[config.mk]
export PLATFORM = asap7
export DESIGN_NAME = seven_seg_scan_ctrl
export DESIGN_NICKNAME = d
export VERILOG_FILES = /design/src/rtl/seven_seg_scan_ctrl_pkg.sv /design/src/rtl/seven_seg_scan_ctrl_bcd.sv /design/src/rtl/seven_seg_scan_ctrl.sv
export SDC_FILE = /design/constraint.sdc
export NUM_CORES = 1
export LEC_CHECK = 0
export ABC_AREA = 0
export BUFFER_PORTS_ARGS = -buffer_cell BUFx4_ASAP7_75t_R
export CAP_MARGIN = 15
export CORE_MARGIN = 2.5
export CORE_UTILIZATION = 34
export CORNER = TC
export DETAILED_ROUTE_END_ITERATION = 7
export GPL_TIMING_DRIVEN = 1
export PLACE_DENSITY = 0.5
export SLEW_MARGIN = 20
export SYNTH_ARGS = -nofsm -noshare
export SYNTH_HDL_FRONTEND = slang
export SYNTH_SLANG_ARGS = --single-unit
[constraint.sdc]
# times in ps, capacitances in fF
create_clock -name clk -period 330 [get_ports clk]
set_input_delay 33 -clock clk [delete_from_list [all_inputs] [get_ports clk]]
set_output_delay 33 -clock clk [all_outputs]
set_load 5 [all_outputs]
[src/rtl/seven_seg_scan_ctrl_pkg.sv]
// Shared definitions for the seven-segment scan controller.
//   scan_state_t : scan FSM states (idle / blanking guard / digit shown)
//   SEG_BLANK    : segment pattern with every segment off
//   BCD_W        : width of one BCD digit
package seven_seg_scan_ctrl_pkg;

  localparam int unsigned BCD_W = 4;

  localparam logic [6:0] SEG_BLANK = 7'h00;

  typedef enum logic [1:0] {
    ST_IDLE  = 2'd0,
    ST_GUARD = 2'd1,
    ST_SHOW  = 2'd2
  } scan_state_t;

endpackage

[src/rtl/seven_seg_scan_ctrl_bcd.sv]
// Combinational BCD to seven-segment decoder, active-high segments.
//   bcd : BCD digit, codes above 9 decode to all segments off
//   seg : {g,f,e,d,c,b,a}
module BCDto7Segment
  import seven_seg_scan_ctrl_pkg::*;
(
  input  logic [BCD_W-1:0] bcd,
  output logic [6:0]       seg
);

  always_comb begin
    seg = SEG_BLANK;
    case (bcd)
      4'd0:    seg = 7'h3F;
      4'd1:    seg = 7'h06;
      4'd2:    seg = 7'h5B;
      4'd3:    seg = 7'h4F;
      4'd4:    seg = 7'h66;
      4'd5:    seg = 7'h6D;
      4'd6:    seg = 7'h7D;
      4'd7:    seg = 7'h07;
      4'd8:    seg = 7'h7F;
      4'd9:    seg = 7'h6F;
      default: seg = SEG_BLANK;
    endcase
  end

endmodule

[src/rtl/seven_seg_scan_ctrl.sv]
// Time-multiplexed scan controller for NUM_DIGITS common-anode digits
// sharing a single BCD decoder. A shadow register accepts new values at
// any time; the display register only takes them at frame start so a frame
// never mixes old and new digits. Each digit slot is REFRESH_DIV clocks:
// BLANK_CYCLES dark guard clocks followed by the lit portion.
//   clk, rst      : clock, synchronous active-high reset
//   en            : scanning enable, 0 holds the display dark and idle
//   load          : capture digits_in / dp_in into the shadow register
//   digits_in     : BCD nibbles, nibble 0 is the least-significant digit
//   dp_in         : decimal point per digit
//   blank_leading : suppress leading zeros (digit 0 is always shown)
//   an            : one-hot active-high anode enables (registered)
//   seg           : {g,f,e,d,c,b,a} active-high (registered)
//   dp            : decimal point of the lit digit (registered)
//   frame_done    : high during the last lit clock of the last digit
module seven_seg_scan_ctrl
  import seven_seg_scan_ctrl_pkg::*;
#(
  parameter int NUM_DIGITS   = 4,
  parameter int REFRESH_DIV  = 1000,
  parameter int BLANK_CYCLES = 2
) (
  input  logic                        clk,
  input  logic                        rst,
  input  logic                        en,
  input  logic                        load,
  input  logic [BCD_W*NUM_DIGITS-1:0] digits_in,
  input  logic [NUM_DIGITS-1:0]       dp_in,
  input  logic                        blank_leading,
  output logic [NUM_DIGITS-1:0]       an,
  output logic [6:0]                  seg,
  output logic                        dp,
  output logic                        frame_done
);

  if (NUM_DIGITS < 2 || BLANK_CYCLES < 1 || REFRESH_DIV <= BLANK_CYCLES) begin : g_param_check
    $error("seven_seg_scan_ctrl: need NUM_DIGITS>=2, BLANK_CYCLES>=1, REFRESH_DIV>BLANK_CYCLES");
  end

  localparam int CNT_W = $clog2(REFRESH_DIV);
  localparam int IDX_W = $clog2(NUM_DIGITS);

  localparam logic [CNT_W-1:0] GUARD_LAST = CNT_W'(BLANK_CYCLES - 1);
  localparam logic [CNT_W-1:0] SHOW_LAST  = CNT_W'(REFRESH_DIV - BLANK_CYCLES - 1);
  localparam logic [IDX_W-1:0] IDX_LAST   = IDX_W'(NUM_DIGITS - 1);
  localparam logic [NUM_DIGITS-1:0] AN_ONE = {{(NUM_DIGITS-1){1'b0}}, 1'b1};

  scan_state_t state, state_d;
  logic [CNT_W-1:0] cnt, cnt_d;
  logic [IDX_W-1:0] idx, idx_d;
  logic             frame_start;

  logic [NUM_DIGITS-1:0][BCD_W-1:0] shadow, disp;
  logic [NUM_DIGITS-1:0]            shadow_dp, disp_dp;

  logic [BCD_W-1:0]       cur_nib;
  logic [6:0]             dec_seg;
  logic [NUM_DIGITS-1:0]  lz_blank;

  logic [NUM_DIGITS-1:0]  an_d;
  logic [6:0]             seg_d;
  logic                   dp_d;
  logic                   frame_done_d;

  // Decoder sees the current digit through both GUARD and SHOW, so its
  // output has settled by the time the anode turns on.
  assign cur_nib = disp[idx];

  BCDto7Segment u_dec (
    .bcd (cur_nib),
    .seg (dec_seg)
  );

  // A digit above 0 is a leading zero when it and every higher digit are 0.
  always_comb begin
    logic all_zero_above;
    lz_blank       = '0;
    all_zero_above = 1'b1;
    for (int unsigned i = NUM_DIGITS - 1; i >= 1; i--) begin
      all_zero_above = all_zero_above & (disp[i] == '0);
      lz_blank[i]    = blank_leading & all_zero_above;
    end
  end

  always_comb begin
    state_d     = state;
    cnt_d       = cnt;
    idx_d       = idx;
    frame_start = 1'b0;
    case (state)
      ST_IDLE: begin
        if (en) begin
          state_d     = ST_GUARD;
          cnt_d       = '0;
          idx_d       = '0;
          frame_start = 1'b1;
        end
      end
      ST_GUARD: begin
        if (cnt == GUARD_LAST) begin
          state_d = ST_SHOW;
          cnt_d   = '0;
        end else begin
          cnt_d = cnt + 1'b1;
        end
      end
      ST_SHOW: begin
        if (cnt == SHOW_LAST) begin
          state_d = ST_GUARD;
          cnt_d   = '0;
          if (idx == IDX_LAST) begin
            idx_d       = '0;
            frame_start = 1'b1;
          end else begin
            idx_d = idx + 1'b1;
          end
        end else begin
          cnt_d = cnt + 1'b1;
        end
      end
      default: begin
        state_d = ST_IDLE;
        cnt_d   = '0;
        idx_d   = '0;
      end
    endcase
    if (!en) begin
      state_d     = ST_IDLE;
      cnt_d       = '0;
      idx_d       = '0;
      frame_start = 1'b0;
    end
  end

  // Outputs are registered from the next state so the anode rises on the
  // same edge that enters SHOW. SHOW is only entered from GUARD of the same
  // digit, so idx and the decoder output already refer to that digit.
  always_comb begin
    an_d         = '0;
    seg_d        = SEG_BLANK;
    dp_d         = 1'b0;
    frame_done_d = 1'b0;
    if (state_d == ST_SHOW) begin
      an_d         = AN_ONE << idx;
      frame_done_d = (idx == IDX_LAST) && (cnt_d == SHOW_LAST);
      if (lz_blank[idx]) begin
        seg_d = SEG_BLANK;
        dp_d  = 1'b0;
      end else begin
        seg_d = (cur_nib > BCD_W'(9)) ? SEG_BLANK : dec_seg;
        dp_d  = disp_dp[idx];
      end
    end
  end

  always_ff @(posedge clk) begin
    if (rst) begin
      state      <= ST_IDLE;
      cnt        <= '0;
      idx        <= '0;
      shadow     <= '0;
      shadow_dp  <= '0;
      disp       <= '0;
      disp_dp    <= '0;
      an         <= '0;
      seg        <= SEG_BLANK;
      dp         <= 1'b0;
      frame_done <= 1'b0;
    end else begin
      state      <= state_d;
      cnt        <= cnt_d;
      idx        <= idx_d;
      an         <= an_d;
      seg        <= seg_d;
      dp         <= dp_d;
      frame_done <= frame_done_d;
      if (load) begin
        shadow    <= digits_in;
        shadow_dp <= dp_in;
      end
      // A load landing on the frame-start edge goes straight to the display.
      if (frame_start) begin
        disp    <= load ? digits_in : shadow;
        disp_dp <= load ? dp_in : shadow_dp;
      end
    end
  end

endmodule

**Word level (Yosys, flattened, before mapping)**

Memories as Yosys holds them, arrays and structs flattened. A register that Yosys moved wholly into a read port is not among the register bits.
Cells that the tools add are included.

- Flip-flop bits (word level): 60
- Memory bits (read-only): 112
- Bits of input ports: 25
- Output and inout port bits: 13
- Word-level logic and storage cells: 71
- Memories kept: 1

Memory list:

| memory | depth | width | read ports | clocked after Yosys merged registers in | write ports | line | text |
|---|---|---|---|---|---|---|---|
| (name not given) | 16 | 7 | 1 | 1 | 0 | seven_seg_scan_ctrl_bcd.sv:13 | `case (bcd)` |

- Add/subtract/negate cells: 2
- $lt $le $gt $ge: 2
- Equality and inequality tests: 8
- Shift operators: 1
- Mux-type cells: 23
- Bitwise logic cells: 8
- Reduce and logical (&&, ||, !) cells: 10

Operators by type and width:

| kind | number |
|---|---|
| $mux W10 | 3 |
| $eq A10 B10 Y1 const B | 2 |
| $pmux W10 S2 | 1 |
| $mux W16 | 1 |
| $logic_not A4 Y1 | 3 |
| $add A10 B1 Y10 const B | 1 |
| $eq A10 B1 Y1 const B | 1 |
| $mux W2 | 5 |
| $bmux W4 S2 | 1 |
| $mux W4 | 2 |
| $eq A2 B2 Y1 const B | 3 |
| $pmux W2 S3 | 1 |
| $and A1 B1 Y1 | 5 |
| $mux W1 | 5 |
| $bmux W1 S2 | 2 |
| $gt A4 B4 Y1 const B | 1 |
| $pmux W2 S2 | 1 |
| $reduce_or A2 Y1 | 2 |
| $reduce_or A4 Y1 | 1 |
| $shl A1 B2 Y4 const A | 1 |
| $lt A2 B3 Y1 const B | 1 |
| $not A1 Y1 | 3 |
| $reduce_or A3 Y1 | 1 |
| $add A2 B1 Y2 const B | 1 |
| 6 further kinds | 6 |

**Logic depth before layout (Yosys ltp)**

Gate-level depths: netlist of the first run.

- Depth after elaboration: 7
- Gate-level depth with buffers: 7
- Mapped depth without buffers: 5

**Hierarchy**

Synthesis of the first run repeated with hierarchy kept, for this count alone.

- Cells, all modules: 342
- Area total of the unflattened synthesis: 44.804 µm²

Modules (own cells, without submodules):

| module | instances | cells each | area an instance (µm²) |
|---|---|---|---|
| seven_seg_scan_ctrl | 1 | 317 | 42.559 |
| BCDto7Segment | 1 | 25 | 2.245 |

**Worst setup path after synthesis of the first run**

No wires, ideal clock.

- Path type: register to register
- Start point: reg cnt[2]
- End point: reg frame_done
- Library setup time: 20.6 ps
- Arrival: 273.6 ps
- Setup slack: 35.9 ps
- Stages on the path, launching flop included: 6
- Buffers on the path: 0
- Clock period less this slack: 294.1 ps
- Cells stage by stage: DFFHQNx1 > OR5x2 > OR3x1 > OR2x2 > XOR2x2 > AND5x2

- Cells in the longest elaborated chain, start to end: 7

RTL lines:

| what | line | text |
|---|---|---|
| from (decl) | seven_seg_scan_ctrl.sv:49 | `logic [CNT_W-1:0] cnt, cnt_d;` |
| from (signal assigned) | seven_seg_scan_ctrl.sv:171 | `cnt <= cnt_d;` |
| branches (longest 7 deep; another with $add A10 B1 Y10) | -- |  |
| to (signal assigned) | seven_seg_scan_ctrl.sv:176 | `frame_done <= frame_done_d;` |
| to (decl) | seven_seg_scan_ctrl.sv:33 | `output logic frame_done` |

Parallel ways; which one is timed is not known.
A chain may end at the register's enable or synchronous reset.

**Final worst setup path of the first run**

- Start point: reg cnt[1]
- End point: reg frame_done

The elaborated chain is that of the path after synthesis.

==> run summary, run 1 <==
outcome: finished clean
switching part of the total: 0.2430
Hold Slack: 9.580 ps
measured slew at the worst slew-check pin: 111.8 ps
r2r setup slk: 32 ps
IO buf count: 37
leakage power: 48.92 nW
sequential area share after synthesis: 0.4103
CP Capture Type: flip-flop
Util after Layout: 0.3901
Netlist cell types: 35
P_sw: 0.1172 mW
site row count: 43
CP required: 382 ps
number of cells after detailed placement: 461
Final nets: 411
Critical Path Start Type: flip-flop
skew final: 4.269 ps
critical path data arrival time: 350 ps
most frequent cells in the layout: DFFHQNx1, BUFx4, NAND2x1
CTS tree: done
Final GP Congestion: 0.5253
H-tree depth: 3
mean post-synth cell area: 0.1297 um^2
area delta synth->final: 11.97%
synthesized area: 47.62 um^2
clk slew on worst S/H paths: 21 ps
Mapped Nets: 392
critical path class: reg -> reg
overflow left after global routing: 0
Tcrit/Tclk final: 0.9020
Post-CTS Resized: 0
WL M4: 88 um
final hold vios: 0
Vias/cell: 6.261
max-slew violations: 0
relative slew slack: 0.6505
CTS root buf: BUFx4
DR DRC count: 0
Initial Util: 0.3484
WL final: 876 um
Overall Global Routing Usage: 0.03818
Iter 0 DRT Violations: 101
commonest non-fill, non-tap cell in the layout: DFFHQNx1
die height: 16.83 um
post-route insts no fill: 475
postcts setup bufs: 0
HPWL after DPL: 652.5 um
via count: 2974
worst hold path type: in -> reg
vias in the first global route: 2810
Top-Level Pins: 38
Power Dens Cells: 9049 nW/um^2
RSZ-0062 raised after global routing: false
Fmax: 3.360 GHz
Period minus WS final: 297.7 ps
Die Width: 16.83 um
DR pass1 iterations: 3
DR WL/cell: 1.844 um
CTS buffer count: 9
count of state elements after synthesis: 67
layout cell share with drive strength beyond 1: 0.3599
YS warnings: 1
largest net degree at the start of global routing: 41
core footprint: 136.7 um^2
combinational share of power: 0.115
clock sinks: 67
CTS Buffer Depth: 2
total negative slack: 0 ps
wl on M2: 402 um
Clk pwr share: 0.348
Max FO, Critical Path: 6
Syn Inst Count: 367
first-pass GRT wire length: 1390 um
hold_buf cts: 0
maxcap violations: 0
Setup violations, final: 0
internal power: 0.3652 mW
worst-skew pair later-pin latency: 63 ps
total die area: 283.4 um^2
Detail Route M3 WL: 356 um
Max VDD drop: 2.412 mV
sequential power share: 0.537
remaining antenna violation count after routing: 0
n_diodes: 0
[per-stage QoR]
step / area [um^2] / total power, mW / worst slack [ps]
3_3_place_gp: 51.73 / 0.3247 / 32.27
5_1_grt: 53.32 / 0.4988 / 25.18
2_1_floorplan: 47.62 / 0.3181 / 35.87
6_report: 53.32 / 0.4825 / 32.34
3_5_place_dp: 51.73 / 0.3248 / 28.41
4_1_cts: 53.32 / 0.4870 / 33.37
[layer usage]
layer / vias up / part of all wire / GRT usage
M6: 0 / 0 / 0
M7: - / 0 / 0
M3: 94 / 0.41 / 0.06170
M2: 1571 / 0.46 / 0.08667
M4: 24 / 0.10 / 0.02602
M1: 1285 / - / -
M5: 0 / 0.032 / 0.01468
[state kept, by name, indices dropped and copies added, names as in the netlist]
signal / flops
an: 4
cnt: 10
disp: 16
disp_dp: 4
dp: 1
frame_done: 1
idx: 2
seg: 7
shadow: 16
shadow_dp: 4
state: 2
[cell type report]
type                    count  area (um^2)
fillers                   692        83.35
multi-input cells         229        23.50
flip-flops and latches     67        19.54
repair buffers             49        4.826
well taps                  86        2.508
clock buffers              13        1.516
inverters                  30        1.356
clock inverters             1      0.07290
[worst max-delay path, stage by stage, from the launching register on]
cell and delay (ps):
DFFHQNx1 74, OR5x2 68, OR3x1 40, OR2x2 29, XOR2x2 35, AND5x2 40
[logic make-up after synthesis]
family | share of synthesized area
AO/OA/AOI/OAI | 0.2119
AND/OR/NAND/NOR | 0.2615
flip-flops | 0.4103
buffers and inverters | 0.09614
XOR/XNOR | 0.02021
[power groups by stage]
| stage | Clock [mW] | Sequential, mW | Combinational [mW] |
|---|---|---|---|
| after detailed placement | 0 | 0.269 | 0.0560 |
| after CTS | 0.172 | 0.259 | 0.0561 |
| final | 0.168 | 0.259 | 0.0557 |
| after global placement | 0 | 0.269 | 0.0559 |
| after floorplan | 0 | 0.268 | 0.0504 |
| after global routing | 0.180 | 0.260 | 0.0590 |
[worst paths after layout]
kind                            depth (start not counted)         end          start
worst min register to register                          2      cnt[4]         cnt[4]
worst min-delay path                                    2  shadow[14]  digits_in[14]
worst max register to register                          5  frame_done         cnt[1]
worst max-delay path                                    5  frame_done         cnt[1]
[synthesized netlist by cell type (all sizes together)]
library cell	n	share of area
OR4	4	0.0089
AND3	31	0.057
AO32	2	0.0049
OR3	7	0.013
OA211	33	0.081
XOR2	4	0.013
AOI211	5	0.018
OAI22	1	0.0031
DFFHQN	67	0.41
NOR2	24	0.044
XNOR2	2	0.0067
AO21	27	0.050
NAND2	37	0.068
AND4	9	0.020
BUF	41	0.068
AO31	1	0.0049
OR5	3	0.0077
INV	30	0.028
AND5	2	0.0086
OAI21	3	0.0073
OA21	10	0.021
AO211	2	0.0098
OR2	6	0.011
AND2	11	0.020
AOI21	3	0.0073
NAND3	1	0.0034
AOI221	1	0.0043
Note: power is estimated with default switching activity, not from simulation.
==> inputs of run 2 (changes only) <==
CORE_ASPECT_RATIO = 0.6   (was default)
SYNTH_HIERARCHICAL = 1   (was default)
SYNTH_MINIMUM_KEEP_SIZE = 0   (was default)
==> run 2 against run 1 <==
Against the previous run:
- wire length shrank 4.3%
- combinational power grew 16%
- critical path depth grew 3
- final area shrank 2.7%
- register-to-register slack lost 21 ps
- setup slack lost 21 ps
- final cell count shrank 5.3%
- via count shrank 4.4%
- sequential share of layout area grew 1.0 points
- total power grew 7.0%
- core utilization grew 1.7 points
==> run summary, run 2 <==
Setup WS post-layout: 11.20 ps (-21.14 ps)
Die Width: 19.82 um (+18%)
Max VDD drop: 2.922 mV (+21%)
most frequent cell after synthesis: DFFHQNx1
register area: 19.54 um^2 (unchanged)
Vias/cell: 6.320 (+0.94%)
largest area contributor in the netlist: DFFHQNx1
overflow left after global routing: 0 (unchanged)
Initial Util: 0.3518 (+0.003352)
measured slew at the worst slew-check pin: 120.4 ps (+8.578 ps)
HPWL after DPL: 641.5 um (-1.7%)
Overall Global Routing Usage: 0.03798 (-0.0001973)
vias in the first global route: 2601 (-7.4%)
n_diodes: 0 (unchanged)
Power Dens Cells: 9954 nW/um^2 (+10%)
area delta synth->final: 15.78%
remaining antenna violation count after routing: 0 (unchanged)
clock sinks: 67 (unchanged)
synth cell count leaders: DFFHQNx1, AO21x1, NAND2x1, INVx1, OA21x2
largest net degree at the start of global routing: 41 (unchanged)
Final GP Congestion: 0.5323 (+1.3%)
Iter 0 DRT Violations: 63 (-38%)
Syn Inst Count: 342 (-6.8%)
mean post-synth cell area: 0.1310 um^2 (+0.97%)
CTS root buf: BUFx4
combinational share of power: 0.125 (+0.010)
IO buf count: 37 (unchanged)
Main synth FF type: DFFHQNx1
Tcrit/Tclk final: 0.9661 (+0.06406)
Critical Path Start Type: flip-flop
Layout fillers: 656 (-5.2%)
Setup violations, final: 0 (unchanged)
DR DRC count: 0 (unchanged)
DR WL/cell: 1.862 um (+0.98%)
sequential power share: 0.498 (-0.039)
sequential area share after synthesis: 0.4361 (+0.02577)
RSZ-0062 raised after global routing: false
commonest non-fill, non-tap cell in the layout: DFFHQNx1
design area: 51.88 um^2 (-2.7%)
synthesized area: 44.80 um^2 (-5.9%)
Hold Slack: 12.51 ps (+2.931 ps)
Setup WS pre-CTS: 13.19 ps (-15.23 ps)
die height: 13.89 um (-17%)
Netlist cell types: 30 (-14%)
clk slew on worst S/H paths: 23 ps (+2 ps)
critical path class: reg -> reg
switching part of the total: 0.2448 (+0.001777)
count of state elements after synthesis: 67 (unchanged)
Yosys top cell area share: 0.4361 (+0.02577)
CP Capture Type: flip-flop
Area contributors post-synth: DFFHQNx1, AO21x1, NAND2x1
WL final: 838 um (-4.3%)
Final nets: 406 (-1.2%)
outcome: finished clean
Mapped Nets: 367 (-6.4%)
YS warnings: 33 (+32)
Top-Level Pins: 38 (unchanged)
Clk pwr share: 0.377 (+0.029)
leakage power: 47.33 nW (-3.2%)
Top Registers: disp x16, shadow x16, cnt x10
Period minus WS final: 318.8 ps (+21.14 ps)
Tot Pwr: 0.5164 mW (+7.0%)
H-tree depth: 3 (unchanged)
via count: 2844 (-4.4%)
CTS buffer count: 9 (unchanged)
total die area: 275.3 um^2 (-2.9%)
Post-DP Area: 49.79 um^2 (-3.7%)
CTS Buffer Depth: 2 (unchanged)
CP required: 379 ps (-3 ps)
internal power: 0.3899 mW (+6.8%)
DR pass1 iterations: 3 (unchanged)
most frequent cells in the layout: DFFHQNx1, BUFx4, AO21x1
total negative slack: 0 ps (unchanged)
area of the multi-input gates: 22.44 um^2 (-4.5%)
maxcap violations: 0 (unchanged)
CTS tree: done
postcts setup bufs: 0 (unchanged)
relative slew slack: 0.6237 (-0.02681)
site row count: 32 (-26%)
Fmax: 3.137 GHz (-6.6%)
skew final: 3.718 ps (-0.5518 ps)
first-pass GRT wire length: 1365 um (-1.8%)
worst hold path type: in -> reg
layout cell share with drive strength beyond 1: 0.3601 (about the same)
core footprint: 127.4 um^2 (-6.8%)
max-slew violations: 0 (unchanged)
Max FO, Critical Path: 20 (+14)
final hold vios: 0 (unchanged)
FFs w/ async S/R, synth: 0 (unchanged)
critical path data arrival time: 368 ps (+18 ps)
P_sw: 0.1264 mW (+7.8%)
worst-skew pair later-pin latency: 62 ps (about the same)
[run 2: changes by cell type in the layout (fill, tap and decap cells not counted), sizes merged, moves of 3 or more]
cell | before | now
AO21 | 27 | 33
OA211 | 33 | 9
OA21 | 10 | 25
OR4 | 4 | 0
INV | 31 | 34
AND3 | 31 | 22
AOI21 | 3 | 20
AOI211 | 5 | 0
AND4 | 9 | 4
NAND2 | 37 | 32
OAI21 | 3 | 12
[run 2: per-stage QoR]
| step | utilization | cells |
|---|---|---|
| after floorplan | - | 342 |
| after CTS | 0.4073 | 450 |
| final | 0.4073 | 450 |
| after global routing | 0.4073 | 450 |
| after detailed placement | 0.3909 | 433 |
| after global placement | 0.3909 | 433 |
[run 2: critical path, stage by stage (launching register included)]
cell      delay (ps)
DFFHQNx1          64
BUFx6f            31
INVx1             35
OAI21x1           21
AO21x1            34
OR2x2             38
OR3x1             24
AND3x2            28
AND3x2            26
[run 2: final timing paths]
path	startpoint	endpoint	slack, ps	cells past startpoint
worst min register to register	disp_dp[2]	disp_dp[2]	54	1
worst max register to register	idx[1]	seg[3]	11	8
worst max-delay path	idx[1]	seg[3]	11	8
worst min-delay path	dp_in[1]	shadow_dp[1]	13	4
[run 2: what timing repair did]
action                                 CTS  global route
gates resized for setup                  0             0
endpoints found under the hold margin    1             0
hold buffers                             1             0
[run 2: power by group through the flow]
stage / Clock [mW] / Combinational [mW] / Sequential [mW]
3_5_place_dp: 0 / 0.0646 / 0.267
6_report: 0.194 / 0.0645 / 0.257
5_1_grt: 0.206 / 0.0682 / 0.258
2_1_floorplan: 0 / 0.0531 / 0.266
3_3_place_gp: 0 / 0.0645 / 0.267
4_1_cts: 0.199 / 0.0649 / 0.258
[run 2: layout make-up]
class	instances	share of cell area
Tap cell	64	0.03598
Sequential cell	67	0.3766
Inverter	32	0.02726
Multi-Input combinational cell	225	0.4325
Timing Repair Buffer	46	0.08881
Clock inverter	2	0.002811
Clock buffer	14	0.03598
[run 2: cells by family after synthesis]
family                 Yosys count  synth area share
AO/OA/AOI/OAI                  104            0.2431
XOR/XNOR                         3           0.01074
buffers and inverters           50           0.06313
flip-flops                      67            0.4361
AND/OR/NAND/NOR                118            0.2470
[run 2: layer usage]
metal  up-vias  GRT usage  wire [um]
M7           -          0          0
M6           0          0          0
M5           0   0.009052         15
M4          17    0.02753         96
M3         103    0.05032        288
M2        1487     0.1025        438
M1        1237          -          -
==> inputs of run 3 (changes only) <==
CORE_UTILIZATION = 59   (was 34)
PLACE_DENSITY = 0.79   (was 0.5)
==> run 3 against run 2 <==
Against the previous run:
- setup slack improved by 3.3 ps
- critical path type unchanged
- largest cell class unchanged
- final cell count fell by 4.0%
- die area fell by 31%
==> run summary, run 3 (synthesis gave the netlist of run 2 again) <==
outcome: finished clean
Post-DP Area: 49.24 um^2 (-1.1%)
Critical Path Start Type: flip-flop
Iter 0 DRT Violations: 107 (+70%)
post-route insts no fill: 432 (-4.0%)
Buf/Inv on CP: 2 (unchanged)
H-tree depth: 3 (unchanged)
overflow left after global routing: 0 (unchanged)
total negative slack: 0 ps (unchanged)
R2R Path End: seg[3]
n_diodes: 0 (unchanged)
hold endpoint: disp[6]
IO buf count: 37 (unchanged)
launch point of the worst path: idx[1]
max-slew violations: 0 (unchanged)
remaining antenna violation count after routing: 0 (unchanged)
number of cells after detailed placement: 416 (-3.9%)
Fmax: 3.170 GHz (+1.1%)
Overall Global Routing Usage: 0.05073 (+0.01275)
Setup violations, final: 0 (unchanged)
HPWL after DPL: 583.3 um (-9.1%)
Initial Util: 0.6186 (+0.2668)
WL M4: 94 um (-2.1%)
Die Width: 16.25 um (-18%)
site row count: 24 (-25%)
Hold Path Origin: rst
CP peak stage delay: 60 ps (-4 ps)
CTS tree: done
Final nets: 404 (-0.49%)
measured slew at the worst slew-check pin: 137.6 ps (+17.17 ps)
Hold Slack: 2.206 ps (-10.30 ps)
largest net degree at the start of global routing: 41 (unchanged)
DR DRC count: 0 (unchanged)
r2r setup slk: 15 ps (+3 ps)
via count: 2923 (+2.8%)
WL final: 765 um (-8.7%)
Worst path depth: 8 (unchanged)
most frequent cells in the layout: DFFHQNx1, BUFx4, AO21x1
Vias/cell: 6.766 (+7.1%)
Detail Route M3 WL: 292 um (+1.4%)
relative slew slack: 0.5701 (-0.05365)
design area: 51.32 um^2 (-1.1%)
Setup WS pre-CTS: 14.22 ps (+1.036 ps)
Setup WS post-layout: 14.52 ps (+3.323 ps)
clock sinks: 67 (unchanged)
first-pass GRT wire length: 1264 um (-7.4%)
CP required: 380 ps (about the same)
RSZ-0062 raised after global routing: false
clk slew on worst S/H paths: 23 ps (about the same)
critical path data arrival time: 365 ps (-3 ps)
leakage power: 47.38 nW (+0.11%)
postcts setup bufs: 0 (unchanged)
final hold vios: 0 (unchanged)
Final GP Congestion: 0.5234 (-1.7%)
Power Dens Cells: 10130 nW/um^2 (+1.7%)
CTS Buffer Depth: 2 (unchanged)
worst-skew pair later-pin latency: 62 ps (about the same)
CTS root buf: BUFx4
die height: 11.75 um (-15%)
Tot Pwr: 0.5196 mW (+0.63%)
CTS buffer count: 9 (unchanged)
skew final: 4.400 ps (+0.6824 ps)
worst hold path type: in -> reg
maxcap violations: 0 (unchanged)
DR WL/cell: 1.771 um (-4.9%)
commonest non-fill, non-tap cell in the layout: DFFHQNx1
CP max stage cell: DFFHQNx1
wl on M2: 357 um (-18%)
area delta synth->final: 14.55%
vias in the first global route: 2638 (+1.4%)
Max Used Layer: M5
hold_buf cts: 0 (-1)
critical path class: reg -> reg
R2R cell count: 8 (unchanged)
reg2reg start: idx[1]
Top Registers: disp x16, shadow x16, cnt x10
CP Capture Type: flip-flop
critical path, cell by cell: BUFx6f > INVx1 > OAI21x1 > AO21x1 > OR2x2 > OR3x1 > AND3x2 > AND3x2
Max VDD drop: 6.747 mV (+130%)
core footprint: 72.43 um^2 (-43%)
Util after Layout: 0.7085 (+0.3013)
Crit path top cell by count: AND3x2
cell family with most CP delay: simple AND/OR/NAND/NOR gates
total die area: 190.9 um^2 (-31%)
Post-CTS Resized: 0 (unchanged)
Max FO, Critical Path: 19 (-5.0%)
DR pass1 iterations: 3 (unchanged)
Period minus WS final: 315.5 ps (-3.323 ps)
Tcrit/Tclk final: 0.9560 (-0.01007)
Top-Level Pins: 38 (unchanged)
Worst Hold Depth: 3 (-1)
layout cell share with drive strength beyond 1: 0.3568 (-0.003333)
-- run 3: worst register-to-register path: stages (launching register included) --
cell      delay (ps)
DFFHQNx1          60
BUFx6f            29
INVx1             35
OAI21x1           23
AO21x1            39
OR2x2             39
OR3x1             25
AND3x2            28
AND3x2            26
-- run 3: worst max-delay path by stage --
| stage | to |
|---|---|
| 4_1_cts | seg[3] |
| 2_1_floorplan | seg[3] |
| 3_3_place_gp | seg[3] |
| 3_5_place_dp | seg[0] |
| 5_1_grt | seg[0] |
| 6_report | seg[3] |
-- run 3: routing by layer --
metal / up-vias / GRT usage
M7: - / 0
M6: 0 / 0
M5: 0 / 0.01464
M4: 22 / 0.03334
M3: 124 / 0.07516
M2: 1544 / 0.1270
M1: 1233 / -
-- run 3: power breakdown --
group | switching, mW | total (mW) | internal [mW]
Combinational | 0.0319 | 0.0629 | 0.0309
Sequential | 0.00724 | 0.257 | 0.250
Clock | 0.0915 | 0.199 | 0.108
-- run 3: area by class of cell --
| cell class | instances | area, um^2 |
|---|---|---|
| tap | 48 | 1.400 |
| sequential | 67 | 19.54 |
| clock buffer | 13 | 1.793 |
| inverter | 32 | 1.414 |
| timing repair buffer | 44 | 4.447 |
| clock inverter | 3 | 0.2916 |
| fill | 384 | 21.11 |
| multi-input combinational | 225 | 22.44 |
